## config.mk

```make
export PLATFORM = asap7
export DESIGN_NAME = att_loader
export DESIGN_NICKNAME = d
export VERILOG_FILES = /design/src/rtl/pulse_pkg.sv /design/src/rtl/att_tick.sv /design/src/rtl/att_loader.sv
export SDC_FILE = /design/constraint.sdc
export NUM_CORES = 1
export LEC_CHECK = 0
export ABC_AREA = 1
export ABC_CLOCK_PERIOD_IN_PS = 260
export BUFFER_PORTS_ARGS = -buffer_cell BUFx2_ASAP7_75t_R
export CAP_MARGIN = 20
export CORE_MARGIN = 3
export CORE_UTILIZATION = 40
export CORNER = BC
export DETAILED_ROUTE_END_ITERATION = 8
export PLACE_DENSITY_LB_ADDON = 0.08
export REMOVE_ABC_BUFFERS = 1
export SYNTH_ARGS = -nofsm -noshare
export SYNTH_HDL_FRONTEND = slang
export SYNTH_HIERARCHICAL = 1
export SYNTH_MINIMUM_KEEP_SIZE = 0
export SYNTH_SLANG_ARGS = --single-unit
```

## constraint.sdc

```tcl
# times in ps, capacitances in fF
create_clock -name clk -period 260 [get_ports clk]
set_input_delay 52 -clock clk [delete_from_list [all_inputs] [get_ports clk]]
set_output_delay 52 -clock clk [all_outputs]
set_load 0.5 [all_outputs]
```

## src/rtl/pulse_pkg.sv

```systemverilog
// Shared types and constants for the pulse board control logic.
// Latency: n/a (declarations only). Backpressure: n/a.
// Holds the attenuator word width default and the loader state encoding.
package pulse_pkg;

    localparam int ATT_W_DEF = 7;

    typedef enum logic [2:0] {
        ST_IDLE   = 3'd0,
        ST_SHIFT1 = 3'd1,
        ST_LATCH1 = 3'd2,
        ST_GAP1   = 3'd3,
        ST_SHIFT2 = 3'd4,
        ST_LATCH2 = 3'd5,
        ST_GAP2   = 3'd6
    } att_state_t;

    function automatic logic is_shift(input att_state_t s);
        return (s == ST_SHIFT1) || (s == ST_SHIFT2);
    endfunction

endpackage

```

## src/rtl/att_tick.sv

```systemverilog
// Half-period counter for the attenuator serial bus; tick_o marks the last cycle of a phase.
// Latency: tick_o is decoded from the count register; restart_i zeroes the count on the next edge.
// Backpressure: none, free-running; the loader pulses restart_i on every state entry.
module att_tick #(
    parameter int CLK_DIV = 6
) (
    input  logic clk,
    input  logic resetn,
    input  logic restart_i,
    output logic tick_o
);

    logic [7:0] cnt_q;
    logic [7:0] cnt_d;

    assign tick_o = (cnt_q == 8'(CLK_DIV - 1));

    always_comb begin
        cnt_d = cnt_q + 8'd1;
        if (restart_i || tick_o) begin
            cnt_d = '0;
        end
    end

    always_ff @(posedge clk or negedge resetn) begin
        if (!resetn) begin
            cnt_q <= '0;
        end else begin
            cnt_q <= cnt_d;
        end
    end

endmodule

```

## src/rtl/att_loader.sv

```systemverilog
// Shifts the pre/post attenuator words out over a 3-wire bus and latches each device in turn.
// Latency: rxd in cycle k -> first SHIFT1 cycle k+2; a full load takes 32*CLK_DIV cycles.
// Backpressure: hold defers the start only while idle; rxd during a load queues one reload.
module att_loader
    import pulse_pkg::*;
#(
    parameter int ATT_W   = ATT_W_DEF,
    parameter int CLK_DIV = 6
) (
    input  logic             clk,
    input  logic             resetn,
    input  logic [ATT_W-1:0] pr_att,
    input  logic [ATT_W-1:0] po_att,
    input  logic             rxd,
    input  logic             hold,
    output logic             att_clk,
    output logic             att_data,
    output logic             att_le1,
    output logic             att_le2,
    output logic             busy,
    output logic             done
);

    localparam int BIT_W = $clog2(ATT_W + 1);

    att_state_t       state_q, state_d;
    logic             pending_q, pending_d;
    logic             phase_q, phase_d;
    logic [BIT_W-1:0] bit_q, bit_d;
    logic [ATT_W-1:0] sh1_q, sh1_d;
    logic [ATT_W-1:0] sh2_q, sh2_d;

    logic att_clk_q, att_clk_d;
    logic att_data_q, att_data_d;
    logic le1_q, le1_d;
    logic le2_q, le2_d;
    logic busy_q, busy_d;
    logic done_q, done_d;

    logic tick;
    logic restart;
    logic start;

    att_tick #(
        .CLK_DIV(CLK_DIV)
    ) u_tick (
        .clk      (clk),
        .resetn   (resetn),
        .restart_i(restart),
        .tick_o   (tick)
    );

    always_comb begin
        state_d = state_q;
        phase_d = phase_q;
        bit_d   = bit_q;
        sh1_d   = sh1_q;
        sh2_d   = sh2_q;
        start   = 1'b0;
        done_d  = 1'b0;

        case (state_q)
            ST_IDLE: begin
                if (pending_q && !hold) begin
                    start   = 1'b1;
                    state_d = ST_SHIFT1;
                    sh1_d   = pr_att;
                    sh2_d   = po_att;
                    phase_d = 1'b0;
                    bit_d   = '0;
                end
            end
            ST_SHIFT1, ST_SHIFT2: begin
                // phase 0 = att_clk low, phase 1 = high; data moves only when a new low phase begins
                if (tick) begin
                    if (!phase_q) begin
                        phase_d = 1'b1;
                    end else if (bit_q == BIT_W'(ATT_W - 1)) begin
                        state_d = (state_q == ST_SHIFT1) ? ST_LATCH1 : ST_LATCH2;
                    end else begin
                        phase_d = 1'b0;
                        bit_d   = bit_q + BIT_W'(1);
                        if (state_q == ST_SHIFT1) begin
                            sh1_d = sh1_q << 1;
                        end else begin
                            sh2_d = sh2_q << 1;
                        end
                    end
                end
            end
            ST_LATCH1: begin
                if (tick) state_d = ST_GAP1;
            end
            ST_GAP1: begin
                if (tick) begin
                    state_d = ST_SHIFT2;
                    phase_d = 1'b0;
                    bit_d   = '0;
                end
            end
            ST_LATCH2: begin
                if (tick) state_d = ST_GAP2;
            end
            ST_GAP2: begin
                if (tick) begin
                    state_d = ST_IDLE;
                    done_d  = 1'b1;
                end
            end
            default: begin
                state_d = ST_IDLE;
            end
        endcase

        // rxd on the departing edge wins over the clear, so a reload follows
        pending_d = (pending_q && !start) || rxd;
        restart   = (state_d != state_q);

        att_clk_d  = is_shift(state_d) && phase_d;
        att_data_d = 1'b0;
        if (state_d == ST_SHIFT1) begin
            att_data_d = sh1_d[ATT_W-1];
        end else if (state_d == ST_SHIFT2) begin
            att_data_d = sh2_d[ATT_W-1];
        end
        le1_d  = (state_d == ST_LATCH1);
        le2_d  = (state_d == ST_LATCH2);
        busy_d = (state_d != ST_IDLE);
    end

    always_ff @(posedge clk or negedge resetn) begin
        if (!resetn) begin
            state_q    <= ST_IDLE;
            pending_q  <= 1'b1;
            phase_q    <= 1'b0;
            bit_q      <= '0;
            sh1_q      <= '0;
            sh2_q      <= '0;
            att_clk_q  <= 1'b0;
            att_data_q <= 1'b0;
            le1_q      <= 1'b0;
            le2_q      <= 1'b0;
            busy_q     <= 1'b0;
            done_q     <= 1'b0;
        end else begin
            state_q    <= state_d;
            pending_q  <= pending_d;
            phase_q    <= phase_d;
            bit_q      <= bit_d;
            sh1_q      <= sh1_d;
            sh2_q      <= sh2_d;
            att_clk_q  <= att_clk_d;
            att_data_q <= att_data_d;
            le1_q      <= le1_d;
            le2_q      <= le2_d;
            busy_q     <= busy_d;
            done_q     <= done_d;
        end
    end

    assign att_clk  = att_clk_q;
    assign att_data = att_data_q;
    assign att_le1  = le1_q;
    assign att_le2  = le2_q;
    assign busy     = busy_q;
    assign done     = done_q;

endmodule

```

==> impl_metrics.ini, run 1 <==
[clocking]
clockRootBuffer = BUFx2
clk_pin_slew_ps = 27
numCtsBuffers = 5
cts_sinks = 36
cts_tree = done
htree_num_levels = 2
clk_path_buf_depth = 2
clk-insertion-delay-late_ps = 39
cts_hold_buf = 0

[hold_path]
min_path_type = in2reg

[global_routing]
grt_max_degree = 37
grt_pass1_vias = 2174
grt_pass1_wl_um = 1000
overflow = 0
track_usage_pct = 3.34

[logic_synthesis]
yosys.cell_count.top_type = NAND2x1
synth_commonest_cells = 43 x NAND2x1, 37 x INVx1, 36 x DFFASRHQNx1
syn_avg_cell_area_um2 = 0.138
yosys_warnings = 33
yosysSeqAreaShare_pct = 40.0
syn-cell-area_um2 = 34.1
async_flop_share_pct = 100
synth_cells = 247
yosys.area.top_type = DFFASRHQNx1
synth_cell_types = 35
ys.flop_type = DFFASRHQNx1
synth_top_cell_area_share_pct = 40.0
ys_seq_elements = 36
synth_area_leaders = DFFASRHQNx1 40%, NAND2x1 11%, NOR2x1 6.9%, OAI21x1 5.8%, INVx1 4.7%

[critical_path]
r2r_cells = 16
slowest_stage = DFFASRHQNx1
max_stage_delay_ps = 49
cp-end-kind = flop
rrSetupSlack_ps = 3
arrival_ps = 283
startpoint = u_tick/cnt_q[6]
crit_buf_inv = 5
crit_chain = INVx2, NOR2x2, NAND2x2, NOR2x2, INVx4, NOR2x2, INVx2, OAI21x1, NAND2x1, OAI21x1, XOR2x2, NAND2x1, INVx1, OAI21x1, BUFx6f, NOR2x1
crit_end = u_tick/cnt_q[2]
cp_max_fo = 7
worstPathRequired_ps = 286
crit_cells = 16
rr_endpoint = u_tick/cnt_q[2]
r2r_start = u_tick/cnt_q[6]
critical-path-top-delay-family = simple AND/OR/NAND/NOR gates
path_class = reg2reg
cp-start-kind = flop

[placement]
numPortBuffers = 23
dp_cells = 385
dpl_worst_slack_ps = -11.8
gp_congestion = 0.530
hpwl_um = 470

[drt]
drtIter0Drc = 47
wl_um = 620
maxUsedRoutingLayer = M5
routed-wl-m3_um = 297
wl_per_cell_um = 1.53
ant_nets = 0
num_vias = 2247
drtPass1Iterations = 4
vias_per_cell = 5.55
drc_errors = 0
wl_m4_um = 51
wl_m2_um = 240

[power_and_ir_drop]
vdd_ir_drop_max_mv = 2.44
p_per_area_mw_per_mm2 = 6810
p_sw_share_pct = 29.3
leakagePower_uw = 0.0271
p_int_uw = 203
power_frac_seq_pct = 48.6
power_frac_clock_pct = 46.1
power_frac_comb_pct = 5.3
switchingPower_uw = 84.2

[timing]
whs_ps = 21.8
clock.fmax_ghz = 3.89
fin_skew_ps = 4.00
slew_violations = 0
setup_viol = 0
post-route-period-util_pct = 98.9
setup_ws_ps = 2.87
hold_violations = 0
slew_headroom_pct = 61.2
rsz0062_at_grt = true
fin_crit_ps = 257
worst_pin_slew_ps = 124

[die]
die_h_um = 15.2
die_w_um = 15.2
rows = 33
initial_utilization_pct = 41.7
io_pins = 24
die-area_um2 = 232
core_area_um2 = 81.8

[layout]
n_fill_cell = 458
final_core_util_pct = 51.6
final_cells = 405
antennaDiodeCount = 0
area_delta_synth_final_pct = 23.5
drive_gt1_share_pct = 33.6
nets = 356

[run_status]
status = finished, final reports clean

[flow_run]
maxCapViolations = 0
[cell usage in the layout (no fill, tap or decap), types with 2 or more instances in the layout]
| cell | synthesis | final |
|---|---|---|
| BUFx6f | 5 | 3 |
| NOR3x1 | 3 | 3 |
| INVx4 | 2 | 2 |
| INVx3 | 1 | 3 |
| AOI21x1 | 6 | 6 |
| NAND3x2 | 1 | 2 |
| INVx1 | 37 | 36 |
| AO22x2 | 2 | 2 |
| BUFx2 | 2 | 29 |
| AO21x1 | 4 | 4 |
| AND3x1 | 2 | 2 |
| INVx2 | 3 | 4 |
| XOR2x2 | 5 | 5 |
| OA21x2 | 12 | 12 |
| AO32x1 | 10 | 10 |
| NOR2x1 | 27 | 26 |
| DFFASRHQNx1 | 36 | 36 |
| NOR2x2 | 4 | 5 |
| NAND2x2 | 3 | 3 |
| OAI21x1 | 17 | 17 |
| AND2x2 | 3 | 3 |
| XNOR2x2 | 3 | 3 |
| BUFx3 | 0 | 32 |
| NAND2x1 | 43 | 43 |
| TIEHIx1 | 2 | 36 |
| AND4x1 | 2 | 2 |
[power by group through the flow]
stage          Clock, µW  Combinational [µW]  Sequential, µW
3_5_place_dp           0                15.3             144
2_1_floorplan          0                5.40             144
3_3_place_gp           0                15.2             144
6_report             132                15.3             139
5_1_grt              141                16.7             139
4_1_cts              136                15.3             139
[metrics by stage]
| stage | total power (µW) | area, µm² | setup TNS [ps] |
|---|---|---|---|
| after global placement | 159 | 40.0 | -36.6 |
| final | 287 | 42.2 | 0 |
| after global routing | 297 | 42.2 | -60.8 |
| after detailed placement | 159 | 40.0 | -65.4 |
| after CTS | 290 | 41.4 | -12.3 |
| after floorplan | 149 | 34.2 | -320 |
[layer usage]
layer	vias to the layer above	GRT usage, %
M1	919	-
M2	1234	6.85
M3	74	6.47
M4	20	1.67
M5	0	1.33
M6	0	0
M7	-	0
[worst register-to-register path, stage delays in order (launching register included)]
cell         delay [ps]
DFFASRHQNx1          49
INVx2                13
NOR2x2               10
NAND2x2              12
NOR2x2               18
INVx4                12
NOR2x2               12
INVx2                 8
OAI21x1               9
NAND2x1              11
OAI21x1              10
XOR2x2               26
NAND2x1               6
INVx1                10
OAI21x1              11
BUFx6f               18
NOR2x1               11
[registers in the layout, summed over array words and instances (netlist names)]
| signal | flops |
|---|---|
| u_tick/cnt_q | 8 |
| pending_q | 1 |
| sh1_q | 7 |
| att_le2 | 1 |
| sh2_q | 7 |
| att_le1 | 1 |
| phase_q | 1 |
| att_data | 1 |
| bit_q | 3 |
| busy | 1 |
| att_clk | 1 |
| done | 1 |
| state_q | 3 |
[how the worst min path moves through the flow]
stage | from | to | slack [ps] | cells after the start
6_report | rxd | pending_q | 22 | 2
4_1_cts | rxd | pending_q | 20 | 2
3_5_place_dp | sh2_q[6] | sh2_q[6] | 38 | 1
5_1_grt | rxd | pending_q | 18 | 2
3_3_place_gp | sh2_q[6] | sh2_q[6] | 38 | 1
2_1_floorplan | resetn | pending_q | 26 | 0
[cell families (layout without fill, tap and decap cells)]
kind of cell	after synthesis	count (layout)	share of synthesized area [%]
and+or+nand+nor	94	94	27.5
xor gates and xnor gates	8	8	3.76
buffers and inverters	54	112	10.8
AOI/OAI and AO/OA	53	53	17.7
DFF	36	36	40.0
other	2	36	0.256
[area by class of cell]
class	instances	area [µm²]	area share, %
clock inverters	1	0.0729	0.173
flip-flops and latches	36	13.6	32.4
clock buffers	7	0.671	1.59
repair buffers	58	4.91	11.6
inverters	45	2.32	5.50
well taps	66	1.92	4.56
repair inverters	1	0.0583	0.138
multi-input cells	155	17.0	40.3
tie cells	36	1.57	3.73
[repair_timing]
| item | in CTS | in global routing |
|---|---|---|
| pin swaps | 2 | 6 |
| setup buffers | 5 | 6 |
| endpoints found under the setup margin | 12 | 20 |
| gates resized for setup | 4 | 3 |
| hold endpoints to repair | 0 | 0 |
| cloned | 0 | 1 |
Power figures use the tool's default switching activity.
==> run 2, diff against run 1 <==
REMOVE_ABC_BUFFERS = not set   (was 1)
==> impl_metrics.ini, run 2 (synthesized netlist as in run 1, its figures left out) <==
[run_status]
status = finished with violations
violations = negative setup slack

[clocking]
clockRootBuffer = BUFx2
clk_pin_slew_ps = 28
cts_sinks = 36
clk_path_buf_depth = 2
cts_hold_buf = 0
htree_num_levels = 2
clk-insertion-delay-late_ps = 40
cts_tree = done
numCtsBuffers = 5

[drt]
wl_per_cell_um = 1.52
drc_errors = 0
num_vias = 2257
wl_um = 616
ant_nets = 0
vias_per_cell = 5.56
drtPass1Iterations = 3
drtIter0Drc = 27

[power_and_ir_drop]
p_sw_share_pct = 30.4
power_frac_seq_pct = 48.2
power_frac_comb_pct = 5.4
leakagePower_uw = 0.0266
vdd_ir_drop_max_mv = 2.12
p_per_area_mw_per_mm2 = 6890
switchingPower_uw = 87.9
power_frac_clock_pct = 46.3
p_int_uw = 201
finalPower_uw = 289

[layout]
final_cell_mix = 43 x NAND2x1, 36 x INVx1, 36 x DFFASRHQNx1, 36 x TIEHIx1, 35 x BUFx3
nets = 357
layout_commonest_cell = NAND2x1
drive_gt1_share_pct = 33.5
antennaDiodeCount = 0
top_register = u_tick/cnt_q
largest_registers = u_tick/cnt_q: 8 flops, sh1_q: 7 flops, sh2_q: 7 flops
area_delta_synth_final_pct = 22.9
final_cells = 406
regArea_um2 = 13.6
largest_reg_flops = 8
multi_input_area_um2 = 16.8
n_fill_cell = 473

[critical_path]
cp_max_fo = 6
worstPathRequired_ps = 286
path_class = reg2reg
cp-start-kind = flop
cp-end-kind = flop
arrival_ps = 287

[die]
die_h_um = 15.2
io_pins = 24
die_w_um = 15.2
die-area_um2 = 232
core_area_um2 = 81.8
rows = 33
initial_utilization_pct = 41.7

[timing]
setup_ws_ps = -0.886
rsz0062_at_grt = true
fin_skew_ps = 3.81
hold_violations = 0
clock.fmax_ghz = 3.83
slew_violations = 0
whs_ps = 15.5
post-route-period-util_pct = 100
fin_crit_ps = 261
slew_headroom_pct = 76.1
worst_pin_slew_ps = 76.4
fin_tns_setup_ps = -0.886
setup_viol = 1

[placement]
hpwl_um = 483
gp_congestion = 0.545
dp_cells = 389
numPortBuffers = 23

[global_routing]
overflow = 0
track_usage_pct = 3.30
grt_max_degree = 21
grt_pass1_wl_um = 990
grt_pass1_vias = 1998

[flow_run]
maxCapViolations = 0

[hold_path]
min_path_type = in2async
## run 2: final timing paths
path	start	to	slack (ps)	depth (start not counted)
max	u_tick/cnt_q[3]	u_tick/cnt_q[7]	-0.9	16
min	resetn	u_tick/cnt_q[4]	15	1
max reg2reg	u_tick/cnt_q[3]	u_tick/cnt_q[7]	-0.9	16
min reg2reg	sh2_q[6]	sh2_q[6]	38	1
max in group asynchronous	resetn	phase_q	189	2
min in group clk	rxd	pending_q	21	2
## run 2: worst max-delay path, stage by stage (launching register included)
cell and delay [ps]:
DFFASRHQNx1 50, INVx2 10, NOR2x1 9, NAND2x1 15
NOR2x2 19, INVx5 10, NOR2x2 11, INVx2 8
OAI21x1 9, NAND2x1 12, OAI21x1 10, XOR2x2 26
NAND2x1 6, INVx1 10, OAI21x1 12, BUFx3 17
AOI21x1 9
## run 2: per-layer routing
metal  global-route usage, %  wire (µm)  up-vias
M1                         -          -      922
M5                     0.986         23        0
M2                      7.19        265     1262
M6                         0          0        0
M7                         0          0        -
M3                      6.15        276       59
M4                      1.84         51       14
## run 2: through the flow
| stage | utilization (%) | setup slack [ps] | cell area [µm²] |
|---|---|---|---|
| after floorplan | - | -21.3 | 35.7 |
| after CTS | 50.7 | -7.37 | 41.5 |
| after detailed placement | 49.3 | -13.9 | 40.3 |
| after global routing | 51.3 | -11.4 | 42.0 |
| after global placement | 49.3 | -10.9 | 40.3 |
| final | 51.3 | -0.886 | 42.0 |
## run 2: cell type report
type,count,area share [%]
multi-input combinational,155,40.0
sequential,36,32.5
timing repair buffer,59,11.6
inverter,45,5.56
tap,66,4.59
tie,36,3.75
clock buffer,6,1.42
clock inverter,2,0.382
timing repair inverter,1,0.139
## run 2: timing repair
action | CTS | global route
gates cloned | 0 | 1
hold endpoints to repair | 0 | 0
pin swaps | 0 | 1
gates resized for setup | 1 | 3
setup buffers | 4 | 4
endpoints found under the setup margin | 12 | 17
## run 2: power by group through the flow
stage | logic, µW | registers (µW) | clock network, µW
2_1_floorplan | 5.40 | 144 | 0
3_3_place_gp | 15.9 | 144 | 0
3_5_place_dp | 15.8 | 144 | 0
4_1_cts | 15.8 | 139 | 137
5_1_grt | 17.3 | 139 | 143
6_report | 15.7 | 139 | 134
==> run 3, diff against run 2 <==
CORE_UTILIZATION = 54   (was 40)
==> impl_metrics.ini, run 3 (synthesized netlist as in run 1, its figures left out) <==
[drt]
num_vias = 2268
drtIter0Drc = 56
wl_m4_um = 60
drtPass1Iterations = 3
wl_um = 585
routed-wl-m3_um = 266
drc_errors = 0
vias_per_cell = 5.82
ant_nets = 0
wl_per_cell_um = 1.50
wl_m2_um = 231

[timing]
fin_skew_ps = 3.00
post-route-period-util_pct = 101
slew_violations = 0
slew_headroom_pct = 77.6
rsz0062_at_grt = true
worst_pin_slew_ps = 71.8
clock.fmax_ghz = 3.79
whs_ps = 17.0
setup_ws_ps = -3.52
hold_violations = 0
fin_crit_ps = 264
setup_viol = 4

[run_status]
violations = negative setup slack
status = finished with violations

[clocking]
htree_num_levels = 2
cts_hold_buf = 0
clockRootBuffer = BUFx2
clk_path_buf_depth = 2
clk_pin_slew_ps = 25
clk-insertion-delay-late_ps = 39
cts_sinks = 36
cts_tree = done
numCtsBuffers = 5

[critical_path]
cp-start-kind = flop
path_class = reg2reg
worstPathRequired_ps = 288
r2r_start = u_tick/cnt_q[3]
cp_max_fo = 7
arrival_ps = 291
startpoint = u_tick/cnt_q[3]
r2r_cells = 13
cp-end-kind = flop

[layout]
antennaDiodeCount = 0
top_register = u_tick/cnt_q
drive_gt1_share_pct = 32.3
largest_reg_flops = 8
layout_commonest_cell = NAND2x1
final_cell_mix = 43 x NAND2x1, 36 x INVx1, 36 x DFFASRHQNx1, 36 x TIEHIx1, 29 x BUFx3
largest_registers = u_tick/cnt_q: 8 flops, sh1_q: 7 flops, sh2_q: 7 flops
area_delta_synth_final_pct = 20.8
final_cells = 390
nets = 351

[power_and_ir_drop]
p_per_area_mw_per_mm2 = 7000
vdd_ir_drop_max_mv = 1.92
leakagePower_uw = 0.0260

[global_routing]
grt_pass1_wl_um = 975
grt_pass1_vias = 2172
track_usage_pct = 3.82
overflow = 0
grt_max_degree = 22

[die]
die_w_um = 14.0
core_area_um2 = 59.6
die-area_um2 = 195
die_h_um = 14.0
io_pins = 24
rows = 28
initial_utilization_pct = 57.3

[hold_path]
min_path_type = in2async

[placement]
dpl_worst_slack_ps = -13.0
numPortBuffers = 23
gp_congestion = 0.562
dp_cells = 377
hpwl_um = 468

[flow_run]
maxCapViolations = 0
==> run 3: cell count changes in the layout (fill, tap and decap cells not counted) <==
cell    previous run  this run
INVx2              4         3
INVx4              2         1
BUFx8              0         2
BUFx6f             1         2
BUFx12             1         0
BUFx3             35        29
==> run 3: power by group <==
part	total, µW	internal (µW)	switching, µW
logic	15.9	4.94	10.9
registers	139	139	0.00000000000000355
clock network	134	62.5	71.2
total	289	207	82.0
==> run 3: path summary, 6_finish.rpt <==
path	end	slack, ps
setup / recovery	u_tick/cnt_q[5]	-4
hold / removal	sh2_q[6]	17
setup reg to reg	u_tick/cnt_q[5]	-4
hold reg to reg	sh2_q[6]	38
max in group asynchronous	bit_q[0]	191
min in group clk	pending_q	21
==> run 3: worst max-delay path: stages, from the launching register on <==
cell	delay, ps
DFFASRHQNx1	49
INVx2	10
NOR2x1	9
NAND2x1	16
NOR2x2	19
NAND2x1	22
NOR2x1	15
AOI21x1	17
NAND2x2	9
XOR2x2	25
NAND2x1	6
INVx1	10
OAI21x1	27
AOI21x1	16
==> run 3: cell type report <==
type	count	area [µm²]
multi-input cells	155	16.8
repair buffers	54	4.51
clock inverters	1	0.0729
clock buffers	7	0.714
fillers	331	18.3
flip-flops and latches	36	13.6
well taps	56	1.63
inverters	45	2.33
tie cells	36	1.57
==> run 3: repair_timing <==
action	CTS	global route
gates resized for setup	1	1
setup endpoints to repair	13	13
pin swaps	0	1
setup buffers	3	2
==> run 3: metrics by stage <==
stage | setup TNS [ps] | total power, µW | util [%] | cell area [µm²]
CTS | -4.34 | 292 | 68.9 | 41.1
global route | -84.3 | 299 | 69.2 | 41.3
global placement | -43.9 | 160 | 67.0 | 40.0
floorplan | -134 | 149 | - | 35.7
finish | -9.40 | 289 | 69.2 | 41.3
detailed placement | -74.6 | 160 | 67.0 | 40.0
==> run 3: routing by layer <==
metal / share of wire, % / vias up / GRT usage, %
M2: 39 / 1247 / 8.35
M4: 10 / 23 / 2.08
M3: 45 / 86 / 6.69
M7: 0 / - / 0
M6: 0 / 0 / 0
M5: 4.4 / 2 / 1.68
M1: - / 910 / -
